===== src/rtl/tdc_counter_if.sv =====
// rtl/tdc_counter_if.sv - measurement bus between a TDC driver and the tdc_counter core
interface tdc_counter_if #(
    parameter int DOUT_WIDTH = 10
);
    logic                         enable;
    logic                         ref_in;
    logic                         fb_in;
    logic signed [DOUT_WIDTH-1:0] d_out;
    logic                         d_valid;
    logic                         overflow;

    modport master (
        output enable, ref_in, fb_in,
        input  d_out, d_valid, overflow
    );

    modport slave (
        input  enable, ref_in, fb_in,
        output d_out, d_valid, overflow
    );
endinterface


===== src/rtl/tdc_counter.sv =====
// rtl/tdc_counter.sv - counter-based TDC measuring signed ref_in/fb_in edge skew in clk periods
module tdc_counter #(
    parameter int DOUT_WIDTH = 10,
    parameter int OFFSET     = 0,
    parameter int MAX_CNT    = 511
) (
    input  logic        clk,
    input  logic        rst_n,
    tdc_counter_if.slave bus
);
    // Result arithmetic carries two guard bits so raw - OFFSET cannot wrap before clamping.
    localparam int AW = DOUT_WIDTH + 2;
    localparam logic signed [AW-1:0] MAX_CODE = AW'((1 << (DOUT_WIDTH - 1)) - 1);
    localparam logic signed [AW-1:0] OFF_S    = AW'(OFFSET);
    localparam logic [DOUT_WIDTH-1:0] CNT_LIM = DOUT_WIDTH'(MAX_CNT);

    typedef enum logic {IDLE, COUNT} state_t;

    logic [2:0]            r_ref_sync;
    logic [2:0]            r_fb_sync;
    state_t                r_state;
    logic                  r_lead_ref;
    logic [DOUT_WIDTH-1:0] r_cnt;
    logic signed [DOUT_WIDTH-1:0] r_d_out;
    logic                  r_d_valid;
    logic                  r_overflow;

    logic                  w_ref_rise;
    logic                  w_fb_rise;
    state_t                w_state_nxt;
    logic                  w_lead_nxt;
    logic [DOUT_WIDTH-1:0] w_cnt_nxt;
    logic                  w_emit;
    logic                  w_timeout;
    logic signed [AW-1:0]  w_raw;
    logic signed [AW-1:0]  w_diff;
    logic signed [AW-1:0]  w_code;
    logic                  w_ovf;

    // Both inputs see identical 2-FF sync + delay flop latency, so it cancels in the difference.
    always_ff @(posedge clk or negedge rst_n) begin
        if (!rst_n) begin
            r_ref_sync <= '0;
            r_fb_sync  <= '0;
        end else begin
            r_ref_sync <= {r_ref_sync[1:0], bus.ref_in};
            r_fb_sync  <= {r_fb_sync[1:0], bus.fb_in};
        end
    end

    assign w_ref_rise = r_ref_sync[1] & ~r_ref_sync[2];
    assign w_fb_rise  = r_fb_sync[1] & ~r_fb_sync[2];

    // FSM state, lead flag and interval counter.
    always_ff @(posedge clk or negedge rst_n) begin
        if (!rst_n) begin
            r_state    <= IDLE;
            r_lead_ref <= 1'b0;
            r_cnt      <= '0;
        end else begin
            r_state    <= w_state_nxt;
            r_lead_ref <= w_lead_nxt;
            r_cnt      <= w_cnt_nxt;
        end
    end

    // Next state: start on the first edge, stop on the lagging edge, timeout or disable.
    always_comb begin
        w_state_nxt = r_state;
        w_lead_nxt  = r_lead_ref;
        w_cnt_nxt   = r_cnt;
        w_emit      = 1'b0;
        w_timeout   = 1'b0;
        w_raw       = '0;
        case (r_state)
            IDLE: begin
                w_cnt_nxt = '0;
                if (bus.enable) begin
                    if (w_ref_rise && w_fb_rise) begin
                        w_emit = 1'b1;
                    end else if (w_ref_rise) begin
                        w_lead_nxt  = 1'b1;
                        w_cnt_nxt   = DOUT_WIDTH'(1);
                        w_state_nxt = COUNT;
                    end else if (w_fb_rise) begin
                        w_lead_nxt  = 1'b0;
                        w_cnt_nxt   = DOUT_WIDTH'(1);
                        w_state_nxt = COUNT;
                    end
                end
            end
            COUNT: begin
                if (!bus.enable) begin
                    w_cnt_nxt   = '0;
                    w_state_nxt = IDLE;
                end else if (r_lead_ref ? w_fb_rise : w_ref_rise) begin
                    w_emit      = 1'b1;
                    w_raw       = r_lead_ref ? AW'(r_cnt) : -AW'(r_cnt);
                    w_cnt_nxt   = '0;
                    w_state_nxt = IDLE;
                end else if (r_cnt == CNT_LIM) begin
                    w_emit      = 1'b1;
                    w_timeout   = 1'b1;
                    w_cnt_nxt   = '0;
                    w_state_nxt = IDLE;
                end else begin
                    w_cnt_nxt = r_cnt + DOUT_WIDTH'(1);
                end
            end
            default: begin
                w_cnt_nxt   = '0;
                w_state_nxt = IDLE;
            end
        endcase
    end

    // Offset removal and symmetric clamp; a timeout reports full scale toward the leading side.
    always_comb begin
        w_diff = w_raw - OFF_S;
        w_code = w_diff;
        w_ovf  = 1'b0;
        if (w_timeout) begin
            w_code = r_lead_ref ? MAX_CODE : -MAX_CODE;
            w_ovf  = 1'b1;
        end else if (w_diff > MAX_CODE) begin
            w_code = MAX_CODE;
            w_ovf  = 1'b1;
        end else if (w_diff < -MAX_CODE) begin
            w_code = -MAX_CODE;
            w_ovf  = 1'b1;
        end
    end

    // Result register: one-cycle valid pulse, code and overflow held until the next result.
    always_ff @(posedge clk or negedge rst_n) begin
        if (!rst_n) begin
            r_d_out    <= '0;
            r_d_valid  <= 1'b0;
            r_overflow <= 1'b0;
        end else begin
            r_d_valid <= w_emit;
            if (w_emit) begin
                r_d_out    <= w_code[DOUT_WIDTH-1:0];
                r_overflow <= w_ovf;
            end
        end
    end

    assign bus.d_out    = r_d_out;
    assign bus.d_valid  = r_d_valid;
    assign bus.overflow = r_overflow;
endmodule


===== src/flat_wrapper.sv =====
// flat-port wrapper written by rule: the top's interface ports become plain ports
module tdc_counter_flat 
#(
    parameter int DOUT_WIDTH = 10,
    parameter int OFFSET     = 0,
    parameter int MAX_CNT    = 511
)
  (clk, rst_n, bus_enable, bus_ref_in, bus_fb_in, bus_d_out, bus_d_valid, bus_overflow);
  tdc_counter_if #(.DOUT_WIDTH(DOUT_WIDTH)) bus_i ();
  input  logic clk;
  input  logic rst_n;
  input wire logic [$bits(bus_i.enable)-1:0] bus_enable;
  input wire logic [$bits(bus_i.ref_in)-1:0] bus_ref_in;
  input wire logic [$bits(bus_i.fb_in)-1:0] bus_fb_in;
  output wire logic [$bits(bus_i.d_out)-1:0] bus_d_out;
  output wire logic [$bits(bus_i.d_valid)-1:0] bus_d_valid;
  output wire logic [$bits(bus_i.overflow)-1:0] bus_overflow;
  assign bus_i.enable = bus_enable;
  assign bus_i.ref_in = bus_ref_in;
  assign bus_i.fb_in = bus_fb_in;
  assign bus_d_out = bus_i.d_out;
  assign bus_d_valid = bus_i.d_valid;
  assign bus_overflow = bus_i.overflow;
  tdc_counter #(.DOUT_WIDTH(DOUT_WIDTH), .OFFSET(OFFSET), .MAX_CNT(MAX_CNT)) u_core (.clk(clk), .rst_n(rst_n), .bus(bus_i));
endmodule

===== config.mk =====
export PLATFORM = asap7
export DESIGN_NAME = tdc_counter_flat
export DESIGN_NICKNAME = d
export VERILOG_FILES = /design/src/rtl/tdc_counter_if.sv /design/src/rtl/tdc_counter.sv /design/src/flat_wrapper.sv
export SDC_FILE = /design/constraint.sdc
export NUM_CORES = 1
export LEC_CHECK = 0
export BUFFER_PORTS_ARGS = -buffer_cell BUFx3_ASAP7_75t_R
export CAP_MARGIN = 25
export CORE_MARGIN = 1.2
export CORE_UTILIZATION = 35
export CORNER = TC
export CTS_CLUSTER_SIZE = 14
export DETAILED_ROUTE_END_ITERATION = 6
export GPL_TIMING_DRIVEN = 0
export REMOVE_ABC_BUFFERS = 1
export SETUP_SLACK_MARGIN = 5.0
export SLEW_MARGIN = 20
export SYNTH_ARGS = -nofsm -noshare
export SYNTH_HDL_FRONTEND = slang
export SYNTH_SLANG_ARGS = --single-unit

===== constraint.sdc =====
# times in ps, capacitances in fF
create_clock -name clk -period 325 [get_ports clk]
set_input_delay 32.5 -clock clk [delete_from_list [all_inputs] [get_ports clk]]
set_output_delay 32.5 -clock clk [all_outputs]
set_load 5 [all_outputs]

[Yosys cells after proc, flatten, opt, wreduce, memory -nomap -nowiden]
Index checks and enable logic that the tools add are counted.
Widths: inputs -> output; s select.
Cells by class
  $add $sub $neg: 2
  multiply operators: 0
  div/mod/pow operators: 0
  $lt $le $gt $ge: 2
  eq/ne operators: 1
  shift-type cells: 0
  muxes and demuxes: 39
  bitwise gates (word level): 6
  reductions and logical operators: 3
Operator list (number)
  $mux 10: 10
  $mux 12: 4
  $mux 1: 22
  $pmux 10 s2: 1
  $gt 12x10->1 const B: 1
  $lt 12x10->1 const B: 1
  $neg 10->12: 1
  $add 10x1->10 const B: 1
  $eq 10x9->1 const B: 1
  $not 1->1: 4
  $pmux 1 s2: 2
  $reduce_and 4->1: 1
  $and 1x1->1: 2
  $reduce_bool 2->1: 1
  $logic_and 1x1->1: 1
Storage, ports and cells
  flip-flop bits (word level): 30
  bits in latches: 0
  bits in writable memories: 0
  memory bits (read-only): 0
  bits of input ports: 5
  output and inout port bits: 12
  logic and storage cells: 61
  memories kept: 0

[Logic depth before layout (Yosys ltp)]
Gate-level depths: netlist of the first run.
  word-level depth: 10
  mapped depth: 8
  depth with buffers taken out: 6

[Worst setup path before layout of the first run]
Ideal clock, no wire load.
  kind: flip-flop to flip-flop
  start point: register u_core.r_cnt[0]
  end point: register u_core.r_d_out[1], in the netlist u_core.bus.d_out[1]
  library setup time: 8.7 ps
  arrival time: 307.3 ps
  data required time: 316.3 ps
  slack: 9.0 ps
  cell stages (with the launch flop): 8
  path buffers: 2
  period minus slack after synthesis: 316.0 ps
  cell sequence: DFFASRHQNx1 -> BUFx6f -> OR4x1 -> BUFx3 -> OR4x1 -> AND4x2 -> OA33x2 -> AO32x1
Between the ends
  cells in the longest elaborated chain, start to end: 9
  elaborated cells on any way between the ends: 18
  classes of those cells: 1 x add/sub; 2 x order compare; 1 x eq/ne; 14 x mux
RTL lines
  from (decl): RTL line tdc_counter.sv:23  | logic [DOUT_WIDTH-1:0] r_cnt;
  from (signal assigned): RTL line tdc_counter.sv:63  | r_cnt <= w_cnt_nxt;
  $neg 10->12: RTL line tdc_counter.sv:98  | w_raw = r_lead_ref ? AW'(r_cnt) : -AW'(r_cnt);
  $mux 12: RTL line tdc_counter.sv:98
  $mux 12: RTL line tdc_counter.sv:96  | end else if (r_lead_ref ? w_fb_rise : w_ref_rise) begin
  $mux 12: RTL line tdc_counter.sv:93  | if (!bus.enable) begin
  $mux 12: RTL line tdc_counter.sv:75  | case (r_state)
  $lt 12x10->1: RTL line tdc_counter.sv:128  | end else if (w_diff < -MAX_CODE) begin
  $mux 10: RTL line tdc_counter.sv:128
  $mux 10: RTL line tdc_counter.sv:125  | end else if (w_diff > MAX_CODE) begin
  $mux 10: RTL line tdc_counter.sv:122  | if (w_timeout) begin
  to (signal assigned): RTL line tdc_counter.sv:143  | r_d_out <= w_code[DOUT_WIDTH-1:0];
  to (decl): RTL line tdc_counter.sv:24  | logic signed [DOUT_WIDTH-1:0] r_d_out;
Parallel ways exist; a longest one is shown, timed or not.
A chain may end at the register's enable or synchronous reset.

[Worst setup path in the final report of the first run]
  start point: register u_core.r_cnt[0]
  end point: register u_core.r_d_out[4], in the netlist u_core.bus.d_out[4]
The elaborated chain is that of the path after synthesis.

==> summary.txt, run 1 <==
CP max-delay cell: DFFASRHQNx1
DRT M2 WL: 154 um
period utilisation layout: 95.4%
Post-Syn Area: 24.2 um2
final global-route overflow total: 0
most frequent cell after synthesis: DFFASRHQNx1
Worst Path Max Fanout: 8
CTS clk-pin slew, worst paths: 26 ps
Initial DRC Count: 34
FMAX: 3.23 GHz
post-place setup slack: -26.3 ps
average cell area after synthesis: 0.148 um2
CTS sink cnt: 30
Port-buffer cells: 16
Detail Route Antenna Nets: 0
ys async rst share: 100%
RSZ-0062 raised after global routing: no
CP cell instances: OR4x2, OR4x1, AND4x2, OA33x2, AO32x1
CTS Root Cell: BUFx2
Core Region: 66.9 um2
status: complete, no violations
nets: 230
CP top delay family: simple AND/OR/NAND/NOR gates
pin count of the biggest net entering global routing: 31
fin. max-slew vios: 0
Synth area leaders: DFFASRHQNx1 (47%), AND3x1 (5.8%), XOR2x2 (4.6%)
Wirelength per Cell: 1.39 um
final hold vios: 0
CTS tree: done
setup slack after layout: 15.0 ps
CTS buffer count: 5
Critical Path RT: 369 ps
placed cell count: 262
IO Pins: 17
HP Class: in -> async
worst-margin pin slew: 94.1 ps
Synth Instances: 164
Startpoint Class: flop
PwrDens: 9790 nW/um2
number of global-route vias before repair: 1491
die width: 10.7 um
CP endpoint kind: flop
H-tree depth: 2
area grow syn2layout: 23.3%
initial core utilization: 36.2%
DP Wirelength: 281 um
Max Used Layer: M5
highest cell delay on the worst timing path: 67 ps
post-synth top area share: 47.0%
Worst Path Buf+Inv: 0
GR Util All Layers: 4.60%
ratio of cells with drive above 1 in the final layout: 31.7%
post-synthesis sequential area ratio: 47.0%
Primary FF master, synth: DFFASRHQNx1
crit path DAT: 354 ps
die area: 115 um2
filler instances: 358
DRT Pass-1 Iters: 3
M4 Wirelength: 31 um
Worst slew margin: 70.6%
Final Setup Violations: 0
non-filler instance count after layout: 284
WS Path Type: reg -> reg
Distinct cells, synth: 29
Via density: 5.64
Post-Route WL: 396 um
most frequent cells after synthesis: DFFASRHQNx1 (30), INVx1 (23), AND3x1 (16)
insertion delay to the later sink of the worst-skew pair: 49 ps
post-synthesis register bit count: 30
first-pass GRT wire length: 674 um
Via Count: 1601
Leak: 21.4 nW
Syn. warnings: 1
clk_skew: 3.99 ps
Antenna diodes: 0
Die H: 10.7 um
fin crit period: 310 ps
maximum vdd drop: 0.00193 V
CTS max path bufs: 2
num rows: 30
routability cong.: 0.534
Max-Cap Viols: 0
DRC errors left: 0
dominant cell type by area after synthesis: DFFASRHQNx1
M3 routed WL: 197 um
layout by cell type (no fill, tap or decap), types with 2 or more instances in the layout:
| cell type | Yosys | routed |
|---|---|---|
| XNOR2x2 | 5 | 5 |
| BUFx3 | 2 | 27 |
| OR3x1 | 9 | 9 |
| DFFASRHQNx1 | 30 | 30 |
| AO32x1 | 3 | 3 |
| OA22x2 | 5 | 5 |
| XOR2x2 | 7 | 7 |
| AND3x1 | 16 | 16 |
| TIEHIx1 | 1 | 30 |
| AND2x2 | 6 | 6 |
| AO21x1 | 8 | 8 |
| NOR2x1 | 6 | 6 |
| AND4x1 | 5 | 5 |
| OR2x2 | 4 | 4 |
| OR4x1 | 5 | 4 |
| OAI21x1 | 7 | 7 |
| BUFx2 | 3 | 10 |
| AOI22x1 | 2 | 2 |
| NAND2x1 | 4 | 4 |
| AOI21x1 | 4 | 4 |
| INVx1 | 23 | 22 |
metrics by stage:
| stage | cell area [um2] | util (%) | total power, mW | hold WS (ps) | TNS (ps) |
|---|---|---|---|---|---|
| 2_1_floorplan | 24.8 | - | 0.200 | 11.3 | -0.386 |
| 3_3_place_gp | 27.9 | 41.7 | 0.232 | 36.5 | -222 |
| 3_5_place_dp | 27.9 | 41.7 | 0.233 | 36.6 | -214 |
| 4_1_cts | 29.5 | 44.1 | 0.294 | 4.42 | 0 |
| 5_1_grt | 29.8 | 44.6 | 0.304 | 2.53 | 0 |
| 6_report | 29.8 | 44.6 | 0.292 | 3.45 | 0 |
path summary, 6_finish.rpt:
| check | cells after the start | end | slack (ps) | from |
|---|---|---|---|---|
| max | 5 | u_core.bus.d_out[4]$_DFFE_PN0P_ | 15 | u_core.r_cnt[0]$_DFF_PN0_ |
| min | 2 | u_core.r_fb_sync[1]$_DFF_PN0_ | 3 | rst_n |
| max reg2reg | 5 | u_core.bus.d_out[4]$_DFFE_PN0P_ | 15 | u_core.r_cnt[0]$_DFF_PN0_ |
| min reg2reg | 1 | u_core.r_fb_sync[1]$_DFF_PN0_ | 46 | u_core.r_fb_sync[0]$_DFF_PN0_ |
| max in group asynchronous | 2 | u_core.bus.d_valid$_DFF_PN0_ | 292 | rst_n |
| min in group clk | 3 | u_core.r_ref_sync[0]$_DFF_PN0_ | 13 | bus_ref_in |
worst reg2reg max path, delay by kind of cell, from the launching register on:
family,cells,stage delay [ps]
AND/OR/NAND/NOR,3,149
AO/OA/AOI/OAI,2,91
flip-flops,1,67
kinds of logic after synthesis:
family | synth area share (%)
simple gates | 21.4
compound gates | 16.1
buf+inv | 7.29
flops | 47.0
xor+xnor | 7.95
other cells | 0.181
flip-flops by register name, indices dropped and copies added, names as in the netlist:
register,count
u_core.bus.d_out,10
u_core.r_cnt,10
u_core.r_fb_sync,3
u_core.r_ref_sync,3
u_core.bus.d_valid,1
u_core.bus.overflow,1
u_core.r_lead_ref,1
u_core.r_state,1
where the power goes:
group	switching (mW)	total, mW	leakage, nW	internal [mW]
sequential	0.0105	0.120	5.06	0.110
combinational	0.0638	0.112	15.8	0.0483
clock	0.0338	0.0598	0.580	0.0260
total	0.108	0.292	21.4	0.184
what timing repair did:
item / in CTS / in global routing
hold buffers: 5 / 0
setup buffers: 7 / 4
pin swaps: 0 / 1
setup endpoints to repair: 12 / 8
gates resized for setup: 2 / 0
endpoints found under the hold margin: 32 / 0
layer usage:
layer / up-vias / GRT usage (%)
M6: 0 / 0
M4: 9 / 1.61
M3: 55 / 9.15
M5: 0 / 1.82
M1: 650 / -
M7: - / 0
M2: 887 / 9.85
layout make-up:
cell class | count | area, um2 | area share (%)
Clock buffer | 6 | 0.539 | 1.81
Inverter | 24 | 1.09 | 3.67
Multi-Input combinational cell | 102 | 11.0 | 37.0
Sequential cell | 30 | 11.4 | 38.1
Tap cell | 60 | 1.75 | 5.87
Tie cell | 30 | 1.31 | 4.40
Timing Repair Buffer | 32 | 2.73 | 9.14
Note: power is estimated with default switching activity, not from simulation.
==> run 2: changes to the inputs <==
==> constraint.sdc (replaced) <==
# times in ps, capacitances in fF
create_clock -name clk -period 290 [get_ports clk]
set_input_delay 29 -clock clk [delete_from_list [all_inputs] [get_ports clk]]
set_output_delay 29 -clock clk [all_outputs]
set_load 5 [all_outputs]
==> run 2 against run 1 <==
- worst hold slack improved by 6.4 ps
- clock power increased by 12%
- sequential share of layout area decreased by 0.33 points
- combinational power increased by 13%
- sequential power increased by 12%
- core utilization increased by 0.39 points
- worst setup slack got worse by 6.9 ps
- clock-buffer cell count unchanged
- routed wire length increased by 2.3%
- critical endpoint unchanged
- largest power group unchanged
==> summary.txt, run 2 (synthesis gave the netlist of run 1 again) <==
ratio of cells with drive above 1 in the final layout: 33.0% (+1.3 points)
sequential cell area: 11.4 um2 (unchanged)
Critical Path RT: 335 ps (-34 ps)
Multi-input gate area: 11.1 um2 (+0.13%)
worst-margin pin slew: 95.7 ps (+1.61 ps)
die width: 10.7 um (unchanged)
pin count of the biggest net entering global routing: 31 (unchanged)
insertion delay to the later sink of the worst-skew pair: 48 ps (about the same)
CTS sink cnt: 30 (unchanged)
FMAX: 3.55 GHz (+10%)
IO Pins: 17 (unchanged)
final hold vios: 0 (unchanged)
Leak: 22.0 nW (+2.5%)
commonest cells after routing, fill and taps aside: DFFASRHQNx1 (30), TIEHIx1 (30), BUFx3 (29), INVx1 (22), AND3x1 (16)
crit path DAT: 327 ps (-27 ps)
CTS clk-pin slew, worst paths: 26 ps (about the same)
area grow syn2layout: 24.3%
CP max-delay cell: DFFASRHQNx1
Wirelength per Cell: 1.41 um (+1.2%)
CP endpoint kind: flop
total negative slack: 0 ps (unchanged)
DP Wirelength: 281 um (unchanged)
CTS Root Cell: BUFx2
Die H: 10.7 um (unchanged)
Post-Route WL: 405 um (+2.3%)
num rows: 30 (unchanged)
Via Count: 1582 (-1.2%)
routability cong.: 0.534 (unchanged)
first-pass GRT wire length: 685 um (+1.6%)
PwrDens: 10900 nW/um2 (+11%)
Port-buffer cells: 16 (unchanged)
GR Util All Layers: 4.68% (+0.082 points)
Worst Path Max Fanout: 8 (unchanged)
Antenna diodes: 0 (unchanged)
HP Class: in -> reg
Via density: 5.51 (-2.2%)
initial core utilization: 36.2% (unchanged)
period utilisation layout: 97.2% (+1.8 points)
Detail Route Antenna Nets: 0 (unchanged)
DRC errors left: 0 (unchanged)
CTS tree: done
post-place setup slack: -61.3 ps (-35.0 ps)
non-filler instance count after layout: 287 (+1.1%)
Max-Cap Viols: 0 (unchanged)
CP cell instances: OR4x2, OR4x1, AND4x2, OA33x2, AO32x1
Final Setup Violations: 0 (unchanged)
Worst Path Buf+Inv: 0 (unchanged)
WS Path Type: reg -> reg
clk_skew: 3.59 ps (-0.397 ps)
filler instances: 359 (+0.28%)
Worst slew margin: 70.1% (-0.50 points)
highest cell delay on the worst timing path: 67 ps (about the same)
die area: 115 um2 (unchanged)
number of global-route vias before repair: 1536 (+3.0%)
RSZ-0062 raised after global routing: yes
CP top delay family: simple AND/OR/NAND/NOR gates
maximum vdd drop: 0.00215 V (+12%)
status: complete, no violations
DRT Pass-1 Iters: 3 (unchanged)
fin crit period: 282 ps (-28.1 ps)
CTS buffer count: 5 (unchanged)
fin. max-slew vios: 0 (unchanged)
hold slack: 9.88 ps (+6.43 ps)
setup slack after layout: 8.11 ps (-6.91 ps)
Core Region: 66.9 um2 (unchanged)
nets: 233 (+1.3%)
H-tree depth: 2 (unchanged)
placed cell count: 262 (unchanged)
Initial DRC Count: 34 (unchanged)
final global-route overflow total: 0 (unchanged)
Startpoint Class: flop
CTS max path bufs: 2 (unchanged)
run 2: final cells by class:
cell class,count,area share [%]
inverter,24,3.63
timing repair buffer,35,9.88
tap,60,5.81
clock buffer,6,1.79
tie,30,4.36
multi-input combinational,102,36.7
sequential,30,37.8
run 2: worst paths after layout:
| path | start | end | slack [ps] | depth (start not counted) |
|---|---|---|---|---|
| setup reg to reg | u_core.r_cnt[0]$_DFF_PN0_ | u_core.bus.d_out[4]$_DFFE_PN0P_ | 8 | 5 |
| min in group asynchronous | rst_n | u_core.r_fb_sync[0]$_DFF_PN0_ | 15 | 3 |
| setup / recovery | u_core.r_cnt[0]$_DFF_PN0_ | u_core.bus.d_out[4]$_DFFE_PN0P_ | 8 | 5 |
| max in group asynchronous | rst_n | u_core.bus.d_out[9]$_DFFE_PN0P_ | 244 | 3 |
| hold / removal | bus_ref_in | u_core.r_ref_sync[0]$_DFF_PN0_ | 10 | 3 |
| hold reg to reg | u_core.r_ref_sync[0]$_DFF_PN0_ | u_core.r_ref_sync[1]$_DFF_PN0_ | 46 | 1 |
run 2: timing repair:
item / in CTS / in global routing
hold buffers: 5 / 1
endpoints found under the hold margin: 32 / 2
pin swaps: 3 / 5
resized for setup: 2 / 1
setup buffers: 12 / 1
endpoints found under the setup margin: 23 / 9
run 2: worst min-delay path: stages:
cell and delay (ps):
BUFx2 15, BUFx3 16, BUFx2 17
run 2: metrics by stage:
stage | power [mW] | instance area [um2] | utilization (%)
2_1_floorplan | 0.224 | 24.8 | -
3_3_place_gp | 0.260 | 27.9 | 41.7
3_5_place_dp | 0.261 | 27.9 | 41.7
4_1_cts | 0.331 | 29.9 | 44.7
5_1_grt | 0.341 | 30.1 | 45.0
6_report | 0.327 | 30.1 | 45.0
run 2: power breakdown:
group / switching, mW / total, mW / internal, mW / leakage, nW
Combinational: 0.0719 / 0.126 / 0.0543 / 16.3
Sequential: 0.0113 / 0.134 / 0.123 / 5.06
Clock: 0.0379 / 0.0670 / 0.0291 / 0.580
run 2: metal layers:
| layer | GRT usage (%) | routed length, um | vias to the layer above |
|---|---|---|---|
| M1 | - | - | 656 |
| M2 | 9.91 | 155 | 878 |
| M3 | 9.45 | 207 | 39 |
| M4 | 1.61 | 29 | 9 |
| M5 | 1.82 | 12 | 0 |
| M6 | 0 | 0 | 0 |
| M7 | 0 | 0 | - |
